--- config.mk ---
export PLATFORM = asap7
export DESIGN_NAME = hazard_stall_unit_flat
export DESIGN_NICKNAME = d
export VERILOG_FILES = /design/src/rtl/hazard_stall_unit_if.sv /design/src/rtl/hazard_stall_unit.sv /design/src/flat_wrapper.sv
export SDC_FILE = /design/constraint.sdc
export NUM_CORES = 1
export LEC_CHECK = 0
export BUFFER_PORTS_ARGS = -buffer_cell BUFx4_ASAP7_75t_R
export CELL_PAD_IN_SITES_DETAIL_PLACEMENT = 0
export CELL_PAD_IN_SITES_GLOBAL_PLACEMENT = 1
export CORE_ASPECT_RATIO = 1.25
export CORE_MARGIN = 0.5
export CORE_UTILIZATION = 31
export CORNER = TC
export DETAILED_ROUTE_END_ITERATION = 8
export PLACE_DENSITY_LB_ADDON = 0.25
export SETUP_SLACK_MARGIN = 30.0
export SKIP_CTS_REPAIR_TIMING = 1
export SYNTH_ARGS = -nofsm -noshare
export SYNTH_HDL_FRONTEND = slang
export SYNTH_SLANG_ARGS = --single-unit
--- constraint.sdc ---
# times in ps, capacitances in fF
create_clock -name CLOCK -period 269 [get_ports CLOCK]
set_input_delay 53.8 -clock CLOCK [delete_from_list [all_inputs] [get_ports CLOCK]]
set_output_delay 53.8 -clock CLOCK [all_outputs]
set_load 2 [all_outputs]
--- src/rtl/hazard_stall_unit_if.sv ---
// Signal bundle between the ID-stage hazard unit and the pipeline registers it controls.
// The pipeline side drives the ID/EX and IF/ID observations; the unit drives the enables.
interface hazard_stall_unit_if;
   logic [31:0] Instruction_IN;
   logic        IDEX_MemRead;
   logic [4:0]  IDEX_RegT;
   logic        Branch_Taken;
   logic        PC_Write;
   logic        IFID_Write;
   logic        IDEX_Bubble;
   logic        IFID_Flush;
   logic [15:0] Stall_Total;
   logic [1:0]  State_Debug;

   modport master (
      output Instruction_IN, IDEX_MemRead, IDEX_RegT, Branch_Taken,
      input  PC_Write, IFID_Write, IDEX_Bubble, IFID_Flush, Stall_Total, State_Debug
   );

   modport slave (
      input  Instruction_IN, IDEX_MemRead, IDEX_RegT, Branch_Taken,
      output PC_Write, IFID_Write, IDEX_Bubble, IFID_Flush, Stall_Total, State_Debug
   );
endinterface

--- src/rtl/hazard_stall_unit.sv ---
// Load-use / taken-branch stall and flush generator for the ID stage of a 5-stage MIPS pipe,
// with a saturating count of load-use stall cycles for performance debug.
module hazard_stall_unit #(
   parameter int LOAD_STALL    = 1,
   parameter int BRANCH_SQUASH = 1
) (
   input logic CLOCK,
   input logic RESET,
   hazard_stall_unit_if.slave hs
);

   typedef enum logic [1:0] {
      RUN    = 2'd0,
      STALL  = 2'd1,
      SQUASH = 2'd2
   } state_t;

   state_t      state, state_nxt;
   logic [1:0]  cnt, cnt_nxt;
   logic [15:0] stall_total;
   logic        stall_cycle;
   logic        hazard;
   logic        rt_used;
   logic [5:0]  op;
   logic [4:0]  rs, rt;

   assign op = hs.Instruction_IN[31:26];
   assign rs = hs.Instruction_IN[25:21];
   assign rt = hs.Instruction_IN[20:16];

   // Only R-type, beq, bne and sw actually read rt as a source operand.
   assign rt_used = (op == 6'h00) || (op == 6'h04) || (op == 6'h05) || (op == 6'h2B);
   assign hazard  = hs.IDEX_MemRead && (hs.IDEX_RegT != 5'd0) &&
                    ((hs.IDEX_RegT == rs) || (rt_used && (hs.IDEX_RegT == rt)));

   always_comb begin
      state_nxt      = state;
      cnt_nxt        = cnt;
      stall_cycle    = 1'b0;
      hs.PC_Write    = 1'b1;
      hs.IFID_Write  = 1'b1;
      hs.IDEX_Bubble = 1'b0;
      hs.IFID_Flush  = 1'b0;

      case (state)
         RUN: begin
            if (hs.Branch_Taken) begin
               hs.IDEX_Bubble = 1'b1;
               hs.IFID_Flush  = 1'b1;
               if (BRANCH_SQUASH == 2) begin
                  state_nxt = SQUASH;
                  cnt_nxt   = 2'd1;
               end
            end else if (hazard) begin
               stall_cycle    = 1'b1;
               hs.PC_Write    = 1'b0;
               hs.IFID_Write  = 1'b0;
               hs.IDEX_Bubble = 1'b1;
               if (LOAD_STALL > 1) begin
                  state_nxt = STALL;
                  cnt_nxt   = 2'(LOAD_STALL - 2);
               end
            end
         end
         STALL: begin
            // A taken branch squashes the stalled instruction, so the stall is moot.
            if (hs.Branch_Taken) begin
               hs.IDEX_Bubble = 1'b1;
               hs.IFID_Flush  = 1'b1;
               state_nxt      = (BRANCH_SQUASH == 2) ? SQUASH : RUN;
               cnt_nxt        = (BRANCH_SQUASH == 2) ? 2'd1 : 2'd0;
            end else begin
               stall_cycle    = 1'b1;
               hs.PC_Write    = 1'b0;
               hs.IFID_Write  = 1'b0;
               hs.IDEX_Bubble = 1'b1;
               if (cnt == 2'd0) state_nxt = RUN;
               else             cnt_nxt   = cnt - 2'd1;
            end
         end
         SQUASH: begin
            hs.IDEX_Bubble = 1'b1;
            hs.IFID_Flush  = 1'b1;
            state_nxt      = RUN;
            cnt_nxt        = 2'd0;
         end
         default: begin
            state_nxt = RUN;
            cnt_nxt   = 2'd0;
         end
      endcase

      if (RESET) begin
         stall_cycle    = 1'b0;
         hs.PC_Write    = 1'b0;
         hs.IFID_Write  = 1'b0;
         hs.IDEX_Bubble = 1'b1;
         hs.IFID_Flush  = 1'b1;
      end
   end

   always_ff @(posedge CLOCK) begin
      if (RESET) begin
         state       <= RUN;
         cnt         <= 2'd0;
         stall_total <= 16'd0;
      end else begin
         state <= state_nxt;
         cnt   <= cnt_nxt;
         if (stall_cycle && (stall_total != 16'hFFFF)) stall_total <= stall_total + 16'd1;
      end
   end

   assign hs.Stall_Total = stall_total;
   assign hs.State_Debug = state;

endmodule

--- src/flat_wrapper.sv ---
// flat-port wrapper written by rule: the top's interface ports become plain ports
module hazard_stall_unit_flat 
#(
   parameter int LOAD_STALL    = 1,
   parameter int BRANCH_SQUASH = 1
)
  (CLOCK, RESET, hs_Instruction_IN, hs_IDEX_MemRead, hs_IDEX_RegT, hs_Branch_Taken, hs_PC_Write, hs_IFID_Write, hs_IDEX_Bubble, hs_IFID_Flush, hs_Stall_Total, hs_State_Debug);
  hazard_stall_unit_if hs_i ();
  input logic CLOCK;
  input logic RESET;
  input wire logic [$bits(hs_i.Instruction_IN)-1:0] hs_Instruction_IN;
  input wire logic [$bits(hs_i.IDEX_MemRead)-1:0] hs_IDEX_MemRead;
  input wire logic [$bits(hs_i.IDEX_RegT)-1:0] hs_IDEX_RegT;
  input wire logic [$bits(hs_i.Branch_Taken)-1:0] hs_Branch_Taken;
  output wire logic [$bits(hs_i.PC_Write)-1:0] hs_PC_Write;
  output wire logic [$bits(hs_i.IFID_Write)-1:0] hs_IFID_Write;
  output wire logic [$bits(hs_i.IDEX_Bubble)-1:0] hs_IDEX_Bubble;
  output wire logic [$bits(hs_i.IFID_Flush)-1:0] hs_IFID_Flush;
  output wire logic [$bits(hs_i.Stall_Total)-1:0] hs_Stall_Total;
  output wire logic [$bits(hs_i.State_Debug)-1:0] hs_State_Debug;
  assign hs_i.Instruction_IN = hs_Instruction_IN;
  assign hs_i.IDEX_MemRead = hs_IDEX_MemRead;
  assign hs_i.IDEX_RegT = hs_IDEX_RegT;
  assign hs_i.Branch_Taken = hs_Branch_Taken;
  assign hs_PC_Write = hs_i.PC_Write;
  assign hs_IFID_Write = hs_i.IFID_Write;
  assign hs_IDEX_Bubble = hs_i.IDEX_Bubble;
  assign hs_IFID_Flush = hs_i.IFID_Flush;
  assign hs_Stall_Total = hs_i.Stall_Total;
  assign hs_State_Debug = hs_i.State_Debug;
  hazard_stall_unit #(.LOAD_STALL(LOAD_STALL), .BRANCH_SQUASH(BRANCH_SQUASH)) u_core (.CLOCK(CLOCK), .RESET(RESET), .hs(hs_i));
endmodule
==> impl_results.md, run 1 <==
- Outcome: finished, violations left
- Failing checks: negative setup slack
- Xor and xnor fraction of the mapped netlist area: 10.2%
- Setup WS pre-CTS: -36.7 ps
- Crit-path slowest cell: DFFHQNx1
- Post-synthesis register bit count: 16
- Layout Nets: 234
- Delay-heaviest family, CP: simple AND/OR/NAND/NOR gates
- Synth-to-Final Area Change: 57.5%
- ANT nets after route: 0
- Clk Latency, worst-skew pair: 45 ps
- Core outline area: 49.0 um^2
- Vias/cell: 5.45
- Overall die height: 8.95 um
- Placed Cells incl. Taps: 242
- Worst rel slew slack: 86.0%
- Worst Path Required: 314 ps
- Crit-path cells: OR4x1 -> OR3x1 -> OR5x1 -> BUFx3 -> AND4x1 -> AO21x1 -> OA211x2
- Final cell count without fillers: 250
- Routed WL: 351 um
- CP bufs+invs: 1
- Total Neg Setup Slack: -410 ps
- Layout Skew: 3.43 ps
- # setup viols final: 17
- Post-DP HPWL: 287 um
- Input/output buffers: 44
- Worst Path Max Fanout: 5
- Worst-case hold slack: 46.2 ps
- Syn Inst Count: 130
- Worst VDD drop: 1250 uV
- Setup ws final: -38.2 ps
- Number of I/O pins: 63
- M2 wire length: 113 um
- Least-Margin Pin Slew: 44.8 ps
- Die width: 7.36 um
- Cell Area, Synth: 15.7 um^2
- Via count: 1363
- Antenna cells: 0
- Initial Util: 31.9%
- Drt wl/cell: 1.40 um
- Gpl congestion: 0.541
- Pwr dens: 5790 mW/mm^2
- Clock tree buffer depth: 2
- Largest family of logic cells by synthesized area: simple AND/OR/NAND/NOR gates
- Pins Over Slew Limit: 0
- Worst Hold Class: in2reg
- Crit path DAT: 352 ps
- Sequential area share after synthesis: 29.8%
- Number of max-cap violations: 0
- Share of post-route cells with drive strength above 1: 51.6%
- Largest net degree at the start of global routing: 13
- GRT overflow: 0
- Max reg flops: 16
- M3 WL post-DR: 192 um
- Min Clock Period, post-route: 307 ps
- Total CTS buffers: 3
- Clk slew on worst S/H paths: 31 ps
- P_leak: 26.1 nW
- Total GRT Usage: 7.05%
- Distinct cell type count after synthesis: 28
- Core Rows: 29
- Pre-antenna DRT Iters: 2
- Adder-cell share of the synthesized area: 0%
- Simple-gate portion of the synthesized area: 30.6%
- CTS Root Cell: BUFx2
- Fin crit share: 114%
- CTS tree: done
- First-pass GRT wire length: 572 um
- Clock Sinks: 16
- Crit-path max cell delay: 61 ps
- Yosys Warn Count: 1
- Max Freq: 3260 MHz
- RSZ-0062 raised after global routing: yes
- Die area: 65.8 um^2
- Compound-Gate Fraction of Synth Area: 18.2%
- H-tree Lvls: 1
- Avg Cell Area, Syn: 0.120 um^2
- DRC: 0
- M4 WL: 30 um
- Setup CP Type: reg2reg
- Critical Path End Type: flip-flop
- Initial DRC Count: 16
- Hold Vio Cnt, Final: 0
- Vias in the first global route: 1459
- Final Util: 50.3%
- Fillers: 272
- CP startpoint kind: flip-flop
## layout make-up
cell class,count,area (um^2),share of cell area (%)
Tie cell,2,0.0875,0.355
Inverter,21,0.948,3.84
Clock buffer,4,0.335,1.36
Sequential cell,16,4.67,18.9
Multi-Input combinational cell,83,9.64,39.1
Timing Repair Buffer,66,7.30,29.6
Tap cell,58,1.69,6.86
## kinds of logic after synthesis
logic type | Yosys count
AO/OA/AOI/OAI | 27
XOR/XNOR | 10
buffers and inverters | 30
flip-flops | 16
other | 1
AND/OR/NAND/NOR | 46
## layout by cell type (no fill, tap or decap)
cell type,synthesis,final
NOR2x1,1,1
OR5x1,2,2
BUFx3,2,21
BUFx6f,1,3
XOR2x2,1,1
XNOR2x2,9,9
AOI21x1,6,6
OR2x2,3,3
TIELOx1,1,2
NOR3x2,0,1
NAND3x1,3,3
BUFx4,0,31
OR3x1,3,3
OA211x2,4,4
AND5x1,3,2
AND2x4,0,1
BUFx2,6,3
INVx1,20,19
AND2x2,2,1
DFFHQNx1,16,16
AND3x1,13,12
AND3x2,2,3
OR4x1,2,2
AND5x2,0,1
BUFx12f,0,4
BUFx4f,0,8
NAND2x1,5,5
AO21x1,13,13
AND4x1,5,5
AOI211x1,2,2
OA21x2,2,2
INVx2,1,2
NAND3x2,1,1
## metal layers
metal,global-route usage [%],vias up,part of all wire (%)
M1,-,563,-
M2,12.5,711,32
M3,15.7,74,55
M4,2.61,15,8.5
M5,3.12,0,4.0
M6,0,0,0
M7,0,-,0
## final timing paths
path | endpoint | slack, ps | depth (start not counted) | from
worst max register to register | u_core.hs.Stall_Total[11]$_SDFFE_PP0P_ | -38 | 7 | u_core.hs.Stall_Total[5]$_SDFFE_PP0P_
worst max-delay path | u_core.hs.Stall_Total[11]$_SDFFE_PP0P_ | -38 | 7 | u_core.hs.Stall_Total[5]$_SDFFE_PP0P_
worst min-delay path | u_core.hs.Stall_Total[13]$_SDFFE_PP0P_ | 46 | 3 | RESET
worst min register to register | u_core.hs.Stall_Total[13]$_SDFFE_PP0P_ | 62 | 1 | u_core.hs.Stall_Total[13]$_SDFFE_PP0P_
## tightest hold or removal path, cell delays in order
cell and delay (ps):
BUFx4 20, BUFx3 23, AOI211x1 11
## cell usage after synthesis (all sizes together)
master  count  area share (%)
NOR2        1            0.56
DFFHQN     16              30
NOR3        1             1.0
INV        21             6.0
AO21       13             7.3
AOI211      2             2.2
XOR2        1             1.0
OR2         3             1.7
OA21        2             1.3
AND4        5             3.3
AOI21       6             4.5
OR3         3             1.7
AND3       15             8.6
AND5        3             2.2
OA211       4             3.0
NAND3       4             4.9
TIELO       1            0.28
OR5         2             1.5
BUF         9             4.8
NAND2       5             2.8
AND2        2             1.1
XNOR2       9             9.2
OR4         2             1.3
## stage by stage
| stage | instance area (um^2) | total power [W] |
|---|---|---|
| final | 24.7 | 0.000143 |
| after global routing | 24.7 | 0.000147 |
| after CTS | 23.1 | 0.000140 |
| after detailed placement | 22.8 | 0.000100 |
| after global placement | 22.8 | 0.000100 |
| after floorplan | 16.0 | 0.0000868 |
## where the power goes
part           switching, W   total, W  leakage (nW)  internal (W)
Sequential     0.0000000153  0.0000699          3.50     0.0000699
Combinational    0.00000938  0.0000309          22.2     0.0000215
Clock             0.0000238  0.0000421         0.341     0.0000183
Total             0.0000332   0.000143          26.1      0.000110
No activity file was read; power rests on OpenSTA's default activity.
==> run 2, diff against run 1 <==
--- a/config.mk
+++ b/config.mk
@@ -15,7 +15,6 @@
 export DETAILED_ROUTE_END_ITERATION = 8
 export PLACE_DENSITY_LB_ADDON = 0.25
 export SETUP_SLACK_MARGIN = 30.0
-export SKIP_CTS_REPAIR_TIMING = 1
 export SYNTH_ARGS = -nofsm -noshare
 export SYNTH_HDL_FRONTEND = slang
 export SYNTH_SLANG_ARGS = --single-unit
==> impl_results.md, run 2 (synthesis results as in run 1) <==
- Pins Over Slew Limit: 0
- Drt wl/cell: 1.40 um
- Routed WL: 351 um
- Clock tree buffer depth: 2
- H-tree Lvls: 1
- Die width: 7.36 um
- Number of max-cap violations: 0
- Clk slew on worst S/H paths: 31 ps
- Clock Sinks: 16
- Total CTS buffers: 3
- Die area: 65.8 um^2
- Hold Vio Cnt, Final: 0
- Antenna cells: 0
- Fin crit share: 114%
- P_leak: 26.4 nW
- Crit-path slowest cell: DFFHQNx1
- Pre-antenna DRT Iters: 2
- Number of I/O pins: 63
- Worst rel slew slack: 85.6%
- Min Clock Period, post-route: 307 ps
- Pwr dens: 5790 mW/mm^2
- Layout Nets: 235
- Final cell count without fillers: 251
- Crit-path max cell delay: 62 ps
- Delay-heaviest family, CP: simple AND/OR/NAND/NOR gates
- Core outline area: 49.0 um^2
- Post-DP HPWL: 287 um
- Core Rows: 29
- Overall die height: 8.95 um
- Gpl congestion: 0.541
- Placed Cells incl. Taps: 242
- Setup CP Type: reg2reg
- # setup viols final: 17
- DRC: 0
- Vias in the first global route: 1469
- Worst VDD drop: 1260 uV
- M3 WL post-DR: 192 um
- Failing checks: negative setup slack
- Fillers: 269
- CTS tree: done
- Synth-to-Final Area Change: 58.7%
- Most common cell after layout, fill and taps aside: BUFx4
- Outcome: finished, violations left
- Setup ws final: -38.2 ps
- CP bufs+invs: 1
- Worst Path Required: 315 ps
- Total GRT Usage: 7.09%
- Crit path DAT: 353 ps
- Via count: 1377
- Input/output buffers: 44
- CP startpoint kind: flip-flop
- Largest net degree at the start of global routing: 13
- Max Freq: 3250 MHz
- Most frequent cells in the layout: 31 x BUFx4, 22 x BUFx3, 19 x INVx1
- M2 wire length: 113 um
- RSZ-0062 raised after global routing: yes
- Critical Path End Type: flip-flop
- Vias/cell: 5.49
- ANT nets after route: 0
- Max reg flops: 16
- First-pass GRT wire length: 577 um
- Worst Path Max Fanout: 5
- Initial DRC Count: 12
- Initial Util: 31.9%
- R2r setup slk: -38 ps
- Layout Skew: 3.16 ps
- M4 WL: 31 um
- CTS Root Cell: BUFx2
- Share of post-route cells with drive strength above 1: 51.8%
- Worst Hold Class: in2reg
- Setup WS pre-CTS: -36.7 ps
- Clk Latency, worst-skew pair: 45 ps
- GRT overflow: 0
- Crit-path cells: OR4x1 -> OR3x1 -> OR5x1 -> BUFx3 -> AND4x1 -> AO21x1 -> OA211x2
- Least-Margin Pin Slew: 46.0 ps
-- run 2: cell count changes in the layout (fill, tap and decap cells not counted) --
cell	change
BUFx4f	-3
BUFx3	+1
BUFx6f	+3
-- run 2: through the flow --
step                      cell area, um^2  total power [W]  hold slack (ps)  utilization (%)  TNS (ps)
after floorplan                      16.0        0.0000868             54.0                -      -216
after global placement               22.8         0.000100             60.9             46.4      -572
after detailed placement             22.8         0.000100             61.1             46.4      -575
after CTS                            24.0         0.000143             45.5             48.9      -408
after global routing                 24.8         0.000147             47.0             50.7      -554
final                                24.8         0.000144             46.1             50.7      -413
-- run 2: worst paths after layout --
| kind | start | cells after the start | to |
|---|---|---|---|
| min | RESET | 3 | u_core.hs.Stall_Total[13]$_SDFFE_PP0P_ |
| max reg2reg | u_core.hs.Stall_Total[5]$_SDFFE_PP0P_ | 7 | u_core.hs.Stall_Total[11]$_SDFFE_PP0P_ |
| min reg2reg | u_core.hs.Stall_Total[13]$_SDFFE_PP0P_ | 1 | u_core.hs.Stall_Total[13]$_SDFFE_PP0P_ |
| max | u_core.hs.Stall_Total[5]$_SDFFE_PP0P_ | 7 | u_core.hs.Stall_Total[11]$_SDFFE_PP0P_ |
-- run 2: cell type report --
cell class / count / area (um^2) / share of cell area [%]
clock buffers: 4 / 0.335 / 1.35
tie cells: 2 / 0.0875 / 0.352
well taps: 58 / 1.69 / 6.81
flip-flops and latches: 16 / 4.67 / 18.8
multi-input cells: 83 / 9.64 / 38.8
inverters: 21 / 0.948 / 3.81
repair buffers: 67 / 7.48 / 30.1
-- run 2: worst reg2reg max path: stages, from the launching register on --
cell	delay (ps)
DFFHQNx1	62
OR4x1	46
OR3x1	32
OR5x1	59
BUFx3	30
AND4x1	23
AO21x1	22
OA211x2	35
-- run 2: repair_timing --
| action | CTS | global route |
|---|---|---|
| endpoints found under the hold margin | 0 | 0 |
| gates resized for setup | 24 | 7 |
| setup endpoints to repair | 19 | 19 |
| hold buffers | 0 | 0 |
| pin swaps | 13 | 16 |
| gates cloned | 0 | 0 |
| setup buffers | 0 | 5 |
-- run 2: metal layers --
layer | global-route usage [%] | vias to the layer above | part of all wire, %
M2 | 12.4 | 714 | 32
M1 | - | 565 | -
M5 | 3.12 | 0 | 4.0
M7 | 0 | - | 0
M4 | 2.74 | 17 | 8.8
M3 | 15.9 | 81 | 55
M6 | 0 | 0 | 0
-- run 2: power by group --
group | switching, W | leakage, nW | internal (W) | total [W]
sequential | 0.0000000153 | 3.50 | 0.0000699 | 0.0000699
combinational | 0.00000950 | 22.5 | 0.0000223 | 0.0000318
clock | 0.0000239 | 0.341 | 0.0000183 | 0.0000422
==> run 3, diff against run 2 <==
--- a/config.mk
+++ b/config.mk
@@ -15,6 +15,7 @@
 export DETAILED_ROUTE_END_ITERATION = 8
 export PLACE_DENSITY_LB_ADDON = 0.25
 export SETUP_SLACK_MARGIN = 30.0
+export SLEW_MARGIN = 20
 export SYNTH_ARGS = -nofsm -noshare
 export SYNTH_HDL_FRONTEND = slang
 export SYNTH_SLANG_ARGS = --single-unit
==> constraint.sdc (replaced) <==
# times in ps, capacitances in fF
create_clock -name CLOCK -period 269 [get_ports CLOCK]
set_input_delay 53.8 -clock CLOCK [delete_from_list [all_inputs] [get_ports CLOCK]]
set_output_delay 53.8 -clock CLOCK [all_outputs]
set_load 5 [all_outputs]
==> impl_results.md, run 3 (synthesis results as in run 1) <==
- Crit-path slowest cell: OR5x1
- RSZ-0062 raised after global routing: yes
- Delay-heaviest family, CP: simple AND/OR/NAND/NOR gates
- Min Clock Period, post-route: 299 ps
- Critical Path End Type: flip-flop
- Post-DP HPWL: 275 um
- Layout Nets: 236
- Worst Path Max Fanout: 7
- Worst-case hold slack: 49.9 ps
- Routed WL: 316 um
- Worst VDD drop: 1610 uV
- Comb power frac: 25.2%
- Overall die height: 8.95 um
- Die area: 65.8 um^2
- Input/output buffers: 44
- Outcome: finished, violations left
- M3 WL post-DR: 167 um
- CTS tree: done
- Failing checks: negative setup slack
- Cell Int Power: 0.000104 W
- Hold Vio Cnt, Final: 0
- CTS Root Cell: BUFx2
- Die width: 7.36 um
- Clock tree buffer depth: 2
- Core Rows: 29
- Setup CP Type: reg2reg
- Crit-path cells: OR4x1 -> OR3x1 -> OR5x1 -> BUFx3 -> AND3x1 -> NAND2x1 -> AND3x1
- M2 wire length: 105 um
- Psw: 0.0000329 W
- Crit-path max cell delay: 61 ps
- Pre-antenna DRT Iters: 2
- # setup viols final: 17
- Setup ws final: -30.5 ps
- Clock Power Share: 23.9%
- Share of power burned in registers: 50.9%
- Fin crit share: 111%
- Post-DP Area: 23.1 um^2
- Total GRT Usage: 6.37%
- Final Util: 51.0%
- Initial Util: 31.9%
- Total CTS buffers: 3
- Max Freq: 3340 MHz
- Pins Over Slew Limit: 0
- Number of max-cap violations: 0
- Clk slew on worst S/H paths: 28 ps
- Worst Path Required: 301 ps
- Vias/cell: 5.25
- Via count: 1318
- Most frequent cells in the layout: 29 x BUFx4, 22 x BUFx3, 20 x INVx1
- Synth-to-Final Area Change: 59.7%
- M4 WL: 21 um
- H-tree Lvls: 1
- GRT overflow: 0
- ANT nets after route: 0
- Share of post-route cells with drive strength above 1: 51.3%
- Crit path DAT: 331 ps
- CP bufs+invs: 1
- CP startpoint kind: flip-flop
- Post-route cell area: 25.0 um^2
- Least-Margin Pin Slew: 37.9 ps
- Number of I/O pins: 63
- Layout Skew: 3.27 ps
- Largest net degree at the start of global routing: 16
- Setup WS pre-CTS: -41.5 ps
- Gpl congestion: 0.490
- Most frequent CP cell: AND3x1
- Cts-stage hold buffer count: 0
- Most common cell after layout, fill and taps aside: BUFx4
- Max reg flops: 16
- First-pass GRT wire length: 528 um
- Clk Latency, worst-skew pair: 43 ps
- Switching Fraction: 23.9%
- Drt wl/cell: 1.26 um
- Worst rel slew slack: 88.2%
- P_leak: 26.7 nW
- Initial DRC Count: 13
- Antenna cells: 0
- Core outline area: 49.0 um^2
- Pwr dens: 5490 mW/mm^2
- Clock Sinks: 16
- Worst Hold Class: in2reg
- DRC: 0
- Vias in the first global route: 1427
run 3: cell type report:
class,count,area (um^2)
clock buffers,3,0.219
fillers,280,24.0
inverters,21,0.933
multi-input cells,83,9.78
flip-flops and latches,16,4.67
well taps,58,1.69
tie cells,2,0.0875
repair buffers,68,7.63
run 3: repair_timing:
action | CTS | global route
pin swaps | 13 | 12
gates cloned | 0 | 0
endpoints found under the setup margin | 19 | 20
setup buffers | 3 | 1
resized for setup | 27 | 6
run 3: power by group through the flow:
stage               sequential [W]  combinational [W]  clock (W)
finish                   0.0000699          0.0000346  0.0000328
global route             0.0000699          0.0000358  0.0000353
CTS                      0.0000699          0.0000337  0.0000334
detailed placement       0.0000730          0.0000306          0
global placement         0.0000730          0.0000303          0
floorplan                0.0000730          0.0000159          0
run 3: final timing paths:
path | start | to | slack [ps] | cells past startpoint
max reg2reg | u_core.hs.Stall_Total[4]$_SDFFE_PP0P_ | u_core.hs.Stall_Total[7]$_SDFFE_PP0P_ | -30 | 7
min | RESET | u_core.hs.Stall_Total[14]$_SDFFE_PP0P_ | 50 | 3
max | u_core.hs.Stall_Total[4]$_SDFFE_PP0P_ | u_core.hs.Stall_Total[7]$_SDFFE_PP0P_ | -30 | 7
min reg2reg | u_core.hs.Stall_Total[13]$_SDFFE_PP0P_ | u_core.hs.Stall_Total[13]$_SDFFE_PP0P_ | 62 | 1
run 3: layer usage:
metal  part of all wire, %  track usage (%)  vias up
M4                     6.6             2.00       28
M1                       -                -      565
M3                      53             14.2       63
M5                     6.6             3.67        0
M2                      33             10.8      662
M6                       0                0        0
M7                       0                0        -
run 3: stage by stage:
step	total power [W]	setup TNS, ps	std cells
2_1_floorplan	0.0000889	-238	131
3_3_place_gp	0.000103	-523	244
3_5_place_dp	0.000104	-553	244
4_1_cts	0.000137	-387	250
5_1_grt	0.000141	-493	251
6_report	0.000137	-360	251
run 3: tightest hold or removal path, stage by stage:
cell and delay (ps):
BUFx4 20, BUFx3 23, AOI211x1 13
